`src/rtl/edge_pattern_gen.sv`:
```
// Edge-pattern transmitter: drives a_out to commanded levels and holds each for cmd_hold extra cycles.
// Latency: the accept edge updates a_out and the matching pos/neg strobe; the strobe lasts one cycle.
// Backpressure: cmd_ready is low for exactly cmd_hold cycles after each accept; valid/ready handshake.
module edge_pattern_gen #(
    parameter int   HOLD_W     = 8,
    parameter int   CNT_W      = 16,
    parameter logic IDLE_LEVEL = 1'b0
) (
    input  logic              clk,
    input  logic              reset_n,
    input  logic              cmd_valid,
    output logic              cmd_ready,
    input  logic              cmd_level,
    input  logic [HOLD_W-1:0] cmd_hold,
    output logic              a_out,
    output logic              pos_edge_tx,
    output logic              neg_edge_tx,
    output logic              busy,
    output logic [CNT_W-1:0]  edge_count
);

    typedef enum logic {
        IDLE = 1'b0,
        HOLD = 1'b1
    } state_t;

    state_t             state, state_nxt;
    logic [HOLD_W-1:0]  hold_cnt, hold_nxt;
    logic               level_nxt;
    logic               pos_nxt, neg_nxt;
    logic [CNT_W-1:0]   count_nxt;
    logic               accept;

    assign cmd_ready = (state == IDLE);
    assign busy      = ~cmd_ready;
    assign accept    = cmd_valid & cmd_ready;

    always_ff @(posedge clk or negedge reset_n) begin
        if (!reset_n) begin
            state       <= IDLE;
            hold_cnt    <= '0;
            a_out       <= IDLE_LEVEL;
            pos_edge_tx <= 1'b0;
            neg_edge_tx <= 1'b0;
            edge_count  <= '0;
        end else begin
            state       <= state_nxt;
            hold_cnt    <= hold_nxt;
            a_out       <= level_nxt;
            pos_edge_tx <= pos_nxt;
            neg_edge_tx <= neg_nxt;
            edge_count  <= count_nxt;
        end
    end

    always_comb begin
        state_nxt = state;
        hold_nxt  = hold_cnt;
        level_nxt = a_out;
        pos_nxt   = 1'b0;
        neg_nxt   = 1'b0;
        count_nxt = edge_count;
        case (state)
            IDLE: begin
                if (accept) begin
                    level_nxt = cmd_level;
                    hold_nxt  = cmd_hold;
                    // A same-level command is a pure delay: no strobe, no count.
                    if (cmd_level != a_out) begin
                        pos_nxt   = cmd_level;
                        neg_nxt   = ~cmd_level;
                        count_nxt = edge_count + CNT_W'(1);
                    end
                    if (cmd_hold != '0) begin
                        state_nxt = HOLD;
                    end
                end
            end
            HOLD: begin
                hold_nxt = hold_cnt - HOLD_W'(1);
                // <= 1 also recovers if hold_cnt were ever zero here.
                if (hold_cnt <= HOLD_W'(1)) begin
                    state_nxt = IDLE;
                end
            end
            default: begin
                state_nxt = IDLE;
                hold_nxt  = '0;
            end
        endcase
    end

endmodule

```
`config.mk`:
```
export PLATFORM = ihp-sg13g2
export DESIGN_NAME = edge_pattern_gen
export DESIGN_NICKNAME = d
export VERILOG_FILES = /design/src/rtl/edge_pattern_gen.sv
export SDC_FILE = /design/constraint.sdc
export NUM_CORES = 1
export LEC_CHECK = 0
export BUFFER_PORTS_ARGS = -buffer_cell sg13g2_buf_2
export CORE_MARGIN = 20
export CORE_UTILIZATION = 40
export CTS_BUF_LIST = sg13g2_buf_16
export CTS_CLUSTER_SIZE = 6
export DETAILED_ROUTE_END_ITERATION = 10
export GPL_TIMING_DRIVEN = 0
export SKIP_LAST_GASP = 1
export SYNTH_ARGS = -nofsm -noshare
export SYNTH_HDL_FRONTEND = slang
export SYNTH_SLANG_ARGS = --single-unit
```
`constraint.sdc`:
```
create_clock -name clk -period 2.54 [get_ports clk]
set_clock_uncertainty 0.2 [all_clocks]
set_input_delay 0 -clock clk [delete_from_list [all_inputs] [get_ports clk]]
set_output_delay 0 -clock clk [all_outputs]
set_load 0.1 [all_outputs]
```
==> key figures, run 1 <==
Cells and area
  • Area of the multi-input gates: 0.001016 mm2
  • Most common cell after layout, fill and taps aside: buf_2
  • Register area: 0.001372 mm2
  • Commonest non-fill, non-tap cells in the layout: 32 x buf_2, 28 x dfrbpq_1, 15 x xnor2_1
  • Filler instances: 332
  • Share of cells above drive strength 1: 0.2143
  • Fin nets: 196
  • Syn-to-layout area delta: 30.75%
  • # diodes: 0

Detailed routing
  • Wirelength, routed: 4496 um
  • Remaining antenna violation count: 0
  • Vias: 1,035
  • DRT Pass-1 Iters: 4
  • WL per Instance: 24.70 um
  • Number of vias per cell: 5.687
  • DRT iter0 DRCs: 41
  • DRC: 0

CTS
  • Clock network latency to the later pin of the worst-skew pair: 0.13 ns
  • Clk sink count: 28
  • Root buf cell: buf_16
  • CTS tree: built
  • Post-CTS Resized: 0
  • CTS Buf Count: 5
  • H-Tree Depth: 2
  • Setup repair bufs after CTS: 0
  • CTS hold repair buffers: 11
  • Clk slew on worst S/H paths: 0.02 ns
  • Clock buffer depth: 2

STA
  • Final worst path period share: 0.6469
  • Endpoints failing hold: 0
  • Final Setup Violations: 0
  • RSZ-0062 raised after global routing: false
  • Pins Over Slew Limit: 0
  • Final WS setup: 0.8968 ns
  • Measured slew at the worst slew-check pin: 0.2478 ns
  • Worst relative slew slack: 0.9012
  • Setup TNS: 0 ns
  • Max-fanout violation count: 0
  • Fin crit period: 1.643 ns
  • Max Clock Freq: 608.6 MHz

Floorplanning
  • Core area: 0.005879 mm2
  • Die width: 118.3 um
  • Site row count: 20
  • DIE AREA: 0.01400 mm2
  • Initial Utilization: 0.4176
  • IO Pins: 33
  • Die Y: 118.3 um
  • Tap Count: 0

Placement
  • Routability cong.: 0.5247
  • Pre-CTS setup slack: 0.9022 ns
  • IO Port Bufs: 32
  • DP Wirelength: 3329 um

Setup path
  • Worst setup SP type: flip-flop
  • Reg2reg setup slack: 0.90 ns
  • Critical Path Fanout Max: 8
  • CP startpoint: state
  • Crit path capture type: flip-flop
  • Req. time, crit path: 2.35 ns
  • Worst Path Arrival: 1.46 ns
  • CP Class: flip-flop to flip-flop
  • Origin of the critical flop-to-flop path: state

Global routing
  • Gr usage total: 0.04603
  • Initial antenna violation count: 0
  • Pin count of the biggest net entering global routing: 9
  • Number of global-route vias before repair: 1,127
  • GR Overflow Total: 0
  • First-pass GRT wire length: 7178 um

Synthesis
  • Post-synthesis cell area: 0.002455 mm2
  • Register area share after synthesis: 0.5588
  • Synth warnings: 1
  • Synth Instances: 126
  • Largest cells by area after synthesis: dfrbpq_1 56%, xnor2_1 8.9%, mux2_1 5.2%, xor2_1 4.7%, nand2_1 4.1%
  • Syn_area_per_cell: 19.48 um2
  • Mapped Nets: 138
  • Yosys top cell area share: 0.5588
  • Synth Register Bits: 28
  • Synth cell types: 23
  • Synth area leader: dfrbpq_1

Power and ir drop
  • IR Drop Worst-Case VDD: 2.034 mV
  • Power per Cell Area: 390.3 mW/mm2
  • Lkg Pwr: 187.9 nW

Outcome
  • Run status: complete, no violations

Flow run
  • Max cap viols: 0

Hold path
  • Worst min path class: input pin to async pin
cell type report:
| type | count | area share |
|---|---|---|
| Buffer | 4 | 0.01413 |
| Clock buffer | 5 | 0.07066 |
| Inverter | 4 | 0.006784 |
| Multi-Input combinational cell | 90 | 0.3166 |
| Sequential cell | 28 | 0.4274 |
| Timing Repair Buffer | 51 | 0.1645 |
state kept, by name, indices dropped and copies added (netlist names):
name and cells:
hold_cnt 8, pos_edge_tx 1, neg_edge_tx 1, edge_count 16, state 1, a_out 1
stage by stage:
| stage | cell area, um2 | power (mW) | util | std cells | hold slack, ns |
|---|---|---|---|---|---|
| 2_1_floorplan | 2455 | 0.7980 | - | 126 | -0.1419 |
| 3_3_place_gp | 2745 | 0.8278 | 0.4670 | 158 | -0.06004 |
| 3_5_place_dp | 2803 | 0.8409 | 0.4769 | 166 | -0.05662 |
| 4_1_cts | 3210 | 1.258 | 0.5460 | 182 | 0.05114 |
| 5_1_grt | 3210 | 1.294 | 0.5460 | 182 | 0.07416 |
| 6_report | 3210 | 1.253 | 0.5460 | 182 | 0.03848 |
worst paths after layout:
path / to / cells after the start
max: edge_count[9] / 7
min: pos_edge_tx / 2
max reg2reg: edge_count[9] / 7
min reg2reg: edge_count[13] / 1
max in group asynchronous: edge_count[12] / 4
min in group clk: edge_count[13] / 1
worst max-delay path, stage by stage, from the launching register on:
cell and delay (ns):
dfrbpq_1 0.19, buf_8 0.08, buf_1 0.12, nand3b_1 0.22, nor4_2 0.23, buf_1 0.20, nand4_1 0.16, xnor2_1 0.12
cells by family (layout without fill, tap and decap cells):
group                     Yosys count  after routing  share of synthesized area
and+or+nand+nor                    48             48                     0.1811
DFF                                28             28                     0.5588
xor gates and xnor gates           23             23                     0.1360
muxes                               7              7                    0.05174
AOI/OAI and AO/OA                  12             12                    0.04507
buffers and inverters               8             64                    0.02735
where the power goes:
group / internal, mW / switching, mW / total [mW]
Clock: 0.287 / 0.119 / 0.406
Combinational: 0.0783 / 0.0545 / 0.133
Sequential: 0.669 / 0.0449 / 0.714
synthesized netlist by cell type, drive strengths merged:
cell type  number
xor2            8
nor3            5
o21ai           6
and2            1
nand3b          2
buf             4
a22oi           1
nand2b          1
nand3           5
inv             4
nand2          14
nor4            5
dfrbpq         28
xnor2          15
nand4           3
mux2            7
nor2b           3
and3            2
nor2            6
and4            1
a21oi           5
metal layers:
metal | part of all wire | vias up | routed length [um] | global-route usage
Metal5 | 0 | - | 0 | 0
Metal4 | 0.0027 | 0 | 12 | 0
Metal1 | - | 568 | - | -
Metal2 | 0.59 | 459 | 2659 | 0.1264
Metal3 | 0.41 | 8 | 1824 | 0.06578
No activity file was read; power rests on OpenSTA's default activity.
==> run 2: changes to the inputs <==
--- a/config.mk
+++ b/config.mk
@@ -12,6 +12,7 @@
 export CTS_CLUSTER_SIZE = 6
 export DETAILED_ROUTE_END_ITERATION = 10
 export GPL_TIMING_DRIVEN = 0
+export PLACE_DENSITY = 0.65
 export SKIP_LAST_GASP = 1
 export SYNTH_ARGS = -nofsm -noshare
 export SYNTH_HDL_FRONTEND = slang
==> constraint.sdc (replaced) <==
create_clock -name clk -period 1.5 [get_ports clk]
set_clock_uncertainty 0.2 [all_clocks]
set_input_delay 0 -clock clk [delete_from_list [all_inputs] [get_ports clk]]
set_output_delay 0 -clock clk [all_outputs]
set_load 0.1 [all_outputs]
==> run 2 against run 1 <==
Effect of this change:
- cell count is 7.7% higher
- hold slack better by 0.038 ns
- clock power grew 73%
- routed wire length is 5.2% higher
- worst setup slack worse by 0.84 ns
- sequential share of layout area is 1.2 points lower
- die area is the same
- critical path type is now input pin to flip-flop
==> key figures, run 2 (synthesis gave the netlist of run 1 again) <==
Global routing
  • Initial antenna violation count: 0 (unchanged)
  • Number of global-route vias before repair: 1,148 (+1.9%)
  • Pin count of the biggest net entering global routing: 9 (unchanged)
  • Gr usage total: 0.04831 (+0.002280)
  • GR Overflow Total: 0 (unchanged)
  • First-pass GRT wire length: 7423 um (+3.4%)

Floorplanning
  • Core area: 0.005879 mm2 (unchanged)
  • Die width: 118.3 um (unchanged)
  • Die Y: 118.3 um (unchanged)
  • Tap Count: 0 (unchanged)
  • IO Pins: 33 (unchanged)
  • Initial Utilization: 0.4176 (unchanged)
  • Site row count: 20 (unchanged)
  • DIE AREA: 0.01400 mm2 (unchanged)

STA
  • Fin crit period: 1.440 ns
  • Setup TNS: 0 ns (unchanged)
  • Endpoints failing hold: 0 (unchanged)
  • Worst Hold Slack: 0.07606 ns (+0.03758 ns)
  • Max-fanout violation count: 0 (unchanged)
  • Pins Over Slew Limit: 0 (unchanged)
  • Final Setup Violations: 0 (unchanged)
  • Max Clock Freq: 694.3 MHz
  • Final WS setup: 0.05971 ns (-0.8370 ns)
  • Final worst path period share: 0.9602
  • Measured slew at the worst slew-check pin: 0.2455 ns (-0.002248 ns)
  • Worst relative slew slack: 0.9021 (about the same)

Placement
  • Placed Cells: 167 (+0.60%)
  • Placed Area: 0.002823 mm2 (+0.71%)
  • DP Wirelength: 3475 um (+4.4%)
  • Routability cong.: 0.4963 (-5.4%)
  • Pre-CTS setup slack: -0.1769 ns (-1.079 ns)
  • IO Port Bufs: 32 (unchanged)

Detailed routing
  • Number of vias per cell: 5.592 (-1.7%)
  • Metal3 wire len: 1759 um (-3.6%)
  • Metal2 WL: 2742 um (+3.1%)
  • Remaining antenna violation count: 0 (unchanged)
  • Highest routed layer: Metal4
  • WL per Instance: 24.14 um (-2.3%)
  • DR WL Metal4: 229 um (+1800%)
  • DRT iter0 DRCs: 80 (+95%)
  • Wirelength, routed: 4731 um (+5.2%)
  • Vias: 1,096 (+5.9%)
  • DRC: 0 (unchanged)
  • DRT Pass-1 Iters: 4 (unchanged)

CTS
  • Root buf cell: buf_16
  • Clk sink count: 28 (unchanged)
  • CTS Buf Count: 5 (unchanged)
  • CTS tree: built
  • Clock network latency to the later pin of the worst-skew pair: 0.14 ns (about the same)
  • Clk slew on worst S/H paths: 0.02 ns (about the same)
  • Clock buffer depth: 2 (unchanged)
  • H-Tree Depth: 2 (unchanged)

Power and ir drop
  • Lkg Pwr: 182.3 nW (-3.0%)
  • Part of the power in registers: 0.564 (-0.006)
  • Power per Cell Area: 643.4 mW/mm2 (+65%)
  • Clock power frac: 0.328 (+0.004)
  • IR Drop Worst-Case VDD: 4.441 mV (+120%)
  • Final Power: 2.144 mW (+71%)
  • Power share of the combinational group: 0.108 (+0.002)
  • Sw power: 382.0 uW (+75%)
  • P_int: 1.762 mW (+70%)
  • Net switching fraction of the power: 0.1781 (+0.003638)

Setup path
  • Crit path capture type: flip-flop
  • Critical Path Fanout Max: 8 (unchanged)
  • Slowest stage delay, CP: 0.36 ns (+0.13 ns)
  • Req. time, crit path: 1.32 ns (-1.03 ns)
  • Worst setup SP type: input pin
  • CP Class: input pin to flip-flop
  • Slowest cell on crit path: dlygate4sd3_1
  • Crit path cell chain: dlygate4sd3_1 > buf_2 > xnor2_1 > nor4_2 > buf_4 > nand4_1 > xnor2_1
  • CP dominant cell by count: xnor2_1
  • WP buf/inv: 3 (unchanged)
  • CP delay by family, top: buffers and inverters
  • Worst Path Arrival: 1.26 ns (-0.20 ns)

Cells and area
  • # diodes: 0 (unchanged)
  • Commonest non-fill, non-tap cells in the layout: 32 x buf_2, 21 x dfrbpq_1, 20 x buf_1
  • Max reg flops: 16 (unchanged)
  • Fin nets: 207 (+5.6%)
  • Post-route insts no fill: 196 (+7.7%)
  • Top flop regs: edge_count x16, hold_cnt x8
  • Most common cell after layout, fill and taps aside: buf_2
  • Share of cells above drive strength 1: 0.2449 (+0.03061)
  • Final Instance Area: 0.003333 mm2 (+3.8%)
  • Post-route core utilization: 0.5670 (+0.02099)
  • Largest register by flop count: edge_count
  • Syn-to-layout area delta: 35.77%

Outcome
  • Run status: complete, no violations

Hold path
  • Worst min path class: flip-flop to flip-flop

Flow run
  • Max cap viols: 0 (unchanged)
-- run 2: cell types whose count changed in the layout (fill, tap and decap cells not counted), sizes merged --
| cell | delta |
|---|---|
| inv | +3 |
| buf | +11 |
-- run 2: final timing paths --
path,from,depth (start not counted),end,slack [ns]
setup / recovery,cmd_level,7,edge_count[13],0.06
min in group asynchronous,reset_n,3,state,0.15
hold reg to reg,edge_count[15],1,edge_count[15],0.08
hold / removal,edge_count[15],1,edge_count[15],0.08
setup reg to reg,state,7,edge_count[13],0.09
max in group asynchronous,reset_n,3,hold_cnt[4],0.88
-- run 2: power by group through the flow --
stage / Clock, mW / Sequential [mW] / Combinational (mW)
4_1_cts: 0.713 / 1.21 / 0.228
3_3_place_gp: 0 / 1.21 / 0.195
6_report: 0.704 / 1.21 / 0.232
2_1_floorplan: 0 / 1.20 / 0.150
3_5_place_dp: 0 / 1.21 / 0.211
5_1_grt: 0.749 / 1.22 / 0.253
-- run 2: per-layer routing --
metal | up-vias | global-route usage
Metal5 | - | 0
Metal1 | 593 | -
Metal2 | 475 | 0.1380
Metal4 | 0 | 0.003767
Metal3 | 28 | 0.06220
-- run 2: timing repair --
| item | in CTS | in global routing |
|---|---|---|
| pin swaps | 1 | 4 |
| resized for setup | 3 | 1 |
| hold buffers | 11 | 0 |
| gates cloned | 0 | 0 |
| setup endpoints to repair | 8 | 5 |
| endpoints found under the hold margin | 13 | 0 |
| setup buffers | 5 | 5 |
-- run 2: area by class of cell --
cell class | instances | area, um2
Clock inverter | 3 | 16.33
Buffer | 4 | 45.36
Clock buffer | 5 | 226.8
Multi-Input combinational cell | 90 | 1016
Timing Repair Buffer | 62 | 622.3
Sequential cell | 28 | 1384
Fill cell | 315 | 2546
Inverter | 4 | 21.77
==> run 3: changes to the inputs <==
--- a/config.mk
+++ b/config.mk
@@ -6,6 +6,7 @@
 export NUM_CORES = 1
 export LEC_CHECK = 0
 export BUFFER_PORTS_ARGS = -buffer_cell sg13g2_buf_2
+export CORE_ASPECT_RATIO = 0.75
 export CORE_MARGIN = 20
 export CORE_UTILIZATION = 40
 export CTS_BUF_LIST = sg13g2_buf_16
==> run 3 against run 2 <==
Effect of this change:
- sequential cell count unchanged
- routed wire length decreased by 3.5%
- non-clock buffer count is 6 lower
- sequential share of layout area up 0.30 points
- worst setup slack got worse by 0.032 ns
- cell count shrank 3.1%
- combinational power down 3%
- count of clock-buffer cells in the layout stayed put
- global-route usage shrank 0.33 points
- cell area is 0.71% lower
- via count down 2.5%
- critical path type unchanged
- highest routed layer unchanged
==> key figures, run 3 (synthesis gave the netlist of run 1 again) <==
Placement
  • IO Port Bufs: 32 (unchanged)
  • DP Wirelength: 3499 um (+0.67%)
  • Placed Area: 0.002823 mm2 (unchanged)
  • Routability cong.: 0.5465 (+10%)
  • Placed Cells: 167 (unchanged)

Setup path
  • Cells on worst reg2reg path: 7 (unchanged)
  • Slowest cell on crit path: dlygate4sd3_1
  • Reg2reg setup slack: 0.04 ns (-0.05 ns)
  • Worst Path Arrival: 1.28 ns (+0.02 ns)
  • CP dominant cell by count: xnor2_1
  • Critical Path Fanout Max: 7 (-1)
  • CP startpoint: cmd_level
  • Crit path capture type: flip-flop
  • Crit path cell chain: dlygate4sd3_1 > buf_2 > xnor2_1 > nor4_2 > buf_4 > nand4_1 > xnor2_1
  • CP Capture Point: edge_count[9]
  • Slowest stage delay, CP: 0.36 ns (about the same)
  • R2R Path End: edge_count[9]
  • Worst setup SP type: input pin
  • Origin of the critical flop-to-flop path: state
  • CP Class: input pin to flip-flop
  • Req. time, crit path: 1.31 ns (about the same)

Cells and area
  • Max reg flops: 16 (unchanged)
  • Share of cells above drive strength 1: 0.2632 (+0.01826)
  • Most common cell after layout, fill and taps aside: buf_2
  • Top flop regs: edge_count x16, hold_cnt x8
  • Filler instances: 307 (-2.5%)
  • Post-route insts no fill: 190 (-3.1%)
  • Fin nets: 201 (-2.9%)
  • Commonest non-fill, non-tap cells in the layout: 32 x buf_2, 21 x dfrbpq_1, 15 x xnor2_1
  • # diodes: 0 (unchanged)
  • Largest register by flop count: edge_count
  • Syn-to-layout area delta: 34.81%
  • Final Instance Area: 0.003309 mm2 (-0.71%)

Power and ir drop
  • Power per Cell Area: 645.0 mW/mm2 (+0.25%)
  • IR Drop Worst-Case VDD: 3.731 mV (-16%)
  • Lkg Pwr: 181.2 nW (-0.61%)
  • Final Power: 2.135 mW (-0.46%)

STA
  • Worst relative slew slack: 0.8988 (-0.003313)
  • Measured slew at the worst slew-check pin: 0.2538 ns (+0.008305 ns)
  • Fin crit period: 1.472 ns (+0.03175 ns)
  • Pins Over Slew Limit: 0 (unchanged)
  • Final Setup Violations: 0 (unchanged)
  • Endpoints failing hold: 0 (unchanged)
  • Setup TNS: 0 ns (unchanged)
  • Max-fanout violation count: 0 (unchanged)
  • Max Clock Freq: 679.3 MHz (-2.2%)
  • Worst Hold Slack: 0.08023 ns (+0.004169 ns)
  • Final worst path period share: 0.9814 (+0.02116)

Global routing
  • Number of global-route vias before repair: 1,133 (-1.3%)
  • First-pass GRT wire length: 7048 um (-5.1%)
  • Pin count of the biggest net entering global routing: 9 (unchanged)
  • GR Overflow Total: 0 (unchanged)
  • Gr usage total: 0.04504 (-0.003276)
  • Initial antenna violation count: 0 (unchanged)

Floorplanning
  • Die Y: 107.8 um (-8.9%)
  • Core area: 0.005799 mm2 (-1.4%)
  • IO Pins: 33 (unchanged)
  • DIE AREA: 0.01407 mm2 (+0.46%)
  • Die width: 130.5 um (+10%)
  • Tap Count: 0 (unchanged)
  • Initial Utilization: 0.4233 (+0.005749)
  • Site row count: 17 (-15%)

CTS
  • Clock buffer depth: 2 (unchanged)
  • Clock network latency to the later pin of the worst-skew pair: 0.13 ns (about the same)
  • Clk slew on worst S/H paths: 0.02 ns (about the same)
  • H-Tree Depth: 2 (unchanged)
  • CTS Buf Count: 5 (unchanged)
  • CTS tree: built
  • Root buf cell: buf_16
  • Clk sink count: 28 (unchanged)

Outcome
  • Run status: complete, no violations

Detailed routing
  • DRC: 0 (unchanged)
  • Wirelength, routed: 4566 um (-3.5%)
  • DRT Pass-1 Iters: 4 (unchanged)
  • WL per Instance: 24.03 um (-0.44%)
  • Number of vias per cell: 5.626 (+0.62%)
  • DRT iter0 DRCs: 24 (-70%)
  • Remaining antenna violation count: 0 (unchanged)
  • Vias: 1,069 (-2.5%)

Flow run
  • Max cap viols: 0 (unchanged)

Hold path
  • Worst min path class: flip-flop to flip-flop
==> run 3: layout make-up <==
cell class	count	area (um2)	area share
Buffer	4	45.36	0.01371
Sequential cell	28	1384	0.4183
Clock inverter	3	16.33	0.004934
Inverter	4	21.77	0.006579
Timing Repair Buffer	56	595.1	0.1798
Multi-Input combinational cell	90	1020	0.3081
Clock buffer	5	226.8	0.06853
==> run 3: report_power, final <==
| part | internal (mW) | total, mW | switching, mW |
|---|---|---|---|
| sequential | 1.13 | 1.21 | 0.0716 |
| combinational | 0.133 | 0.226 | 0.0925 |
| clock | 0.492 | 0.703 | 0.211 |
==> run 3: worst min path at each step <==
stage	depth (start not counted)	start	slack [ns]	endpoint
after floorplan	1	cmd_level	-0.14	neg_edge_tx
final	1	edge_count[0]	0.08	edge_count[0]
after global routing	1	edge_count[0]	0.09	edge_count[0]
after global placement	2	cmd_level	-0.06	neg_edge_tx
after CTS	1	edge_count[0]	0.08	edge_count[0]
after detailed placement	2	cmd_level	-0.05	neg_edge_tx
==> run 3: through the flow <==
step,worst slack [ns],util
floorplan,-0.06136,-
global route,-0.02286,0.5707
global placement,-0.02403,0.4756
detailed placement,-0.1687,0.4869
finish,0.02797,0.5707
CTS,0.02925,0.5641
==> run 3: timing repair <==
action,in CTS,in global routing
hold buffers,11,0
resized for setup,1,5
endpoints found under the hold margin,13,0
setup buffers,3,1
setup endpoints to repair,8,6
pin swaps,1,1
==> run 3: per-layer routing <==
metal	share of wire	up-vias	track usage	routed length, um
Metal4	0.015	0	0	68
Metal2	0.56	480	0.1199	2548
Metal5	0	-	0	0
Metal1	-	578	-	-
Metal3	0.43	11	0.06876	1948
==> run 3: critical path: cells and delay by family <==
kind,cells,cell delay [ns]
XOR/XNOR,2,0.30
buffers and inverters,3,0.62
AND/OR/NAND/NOR,2,0.36
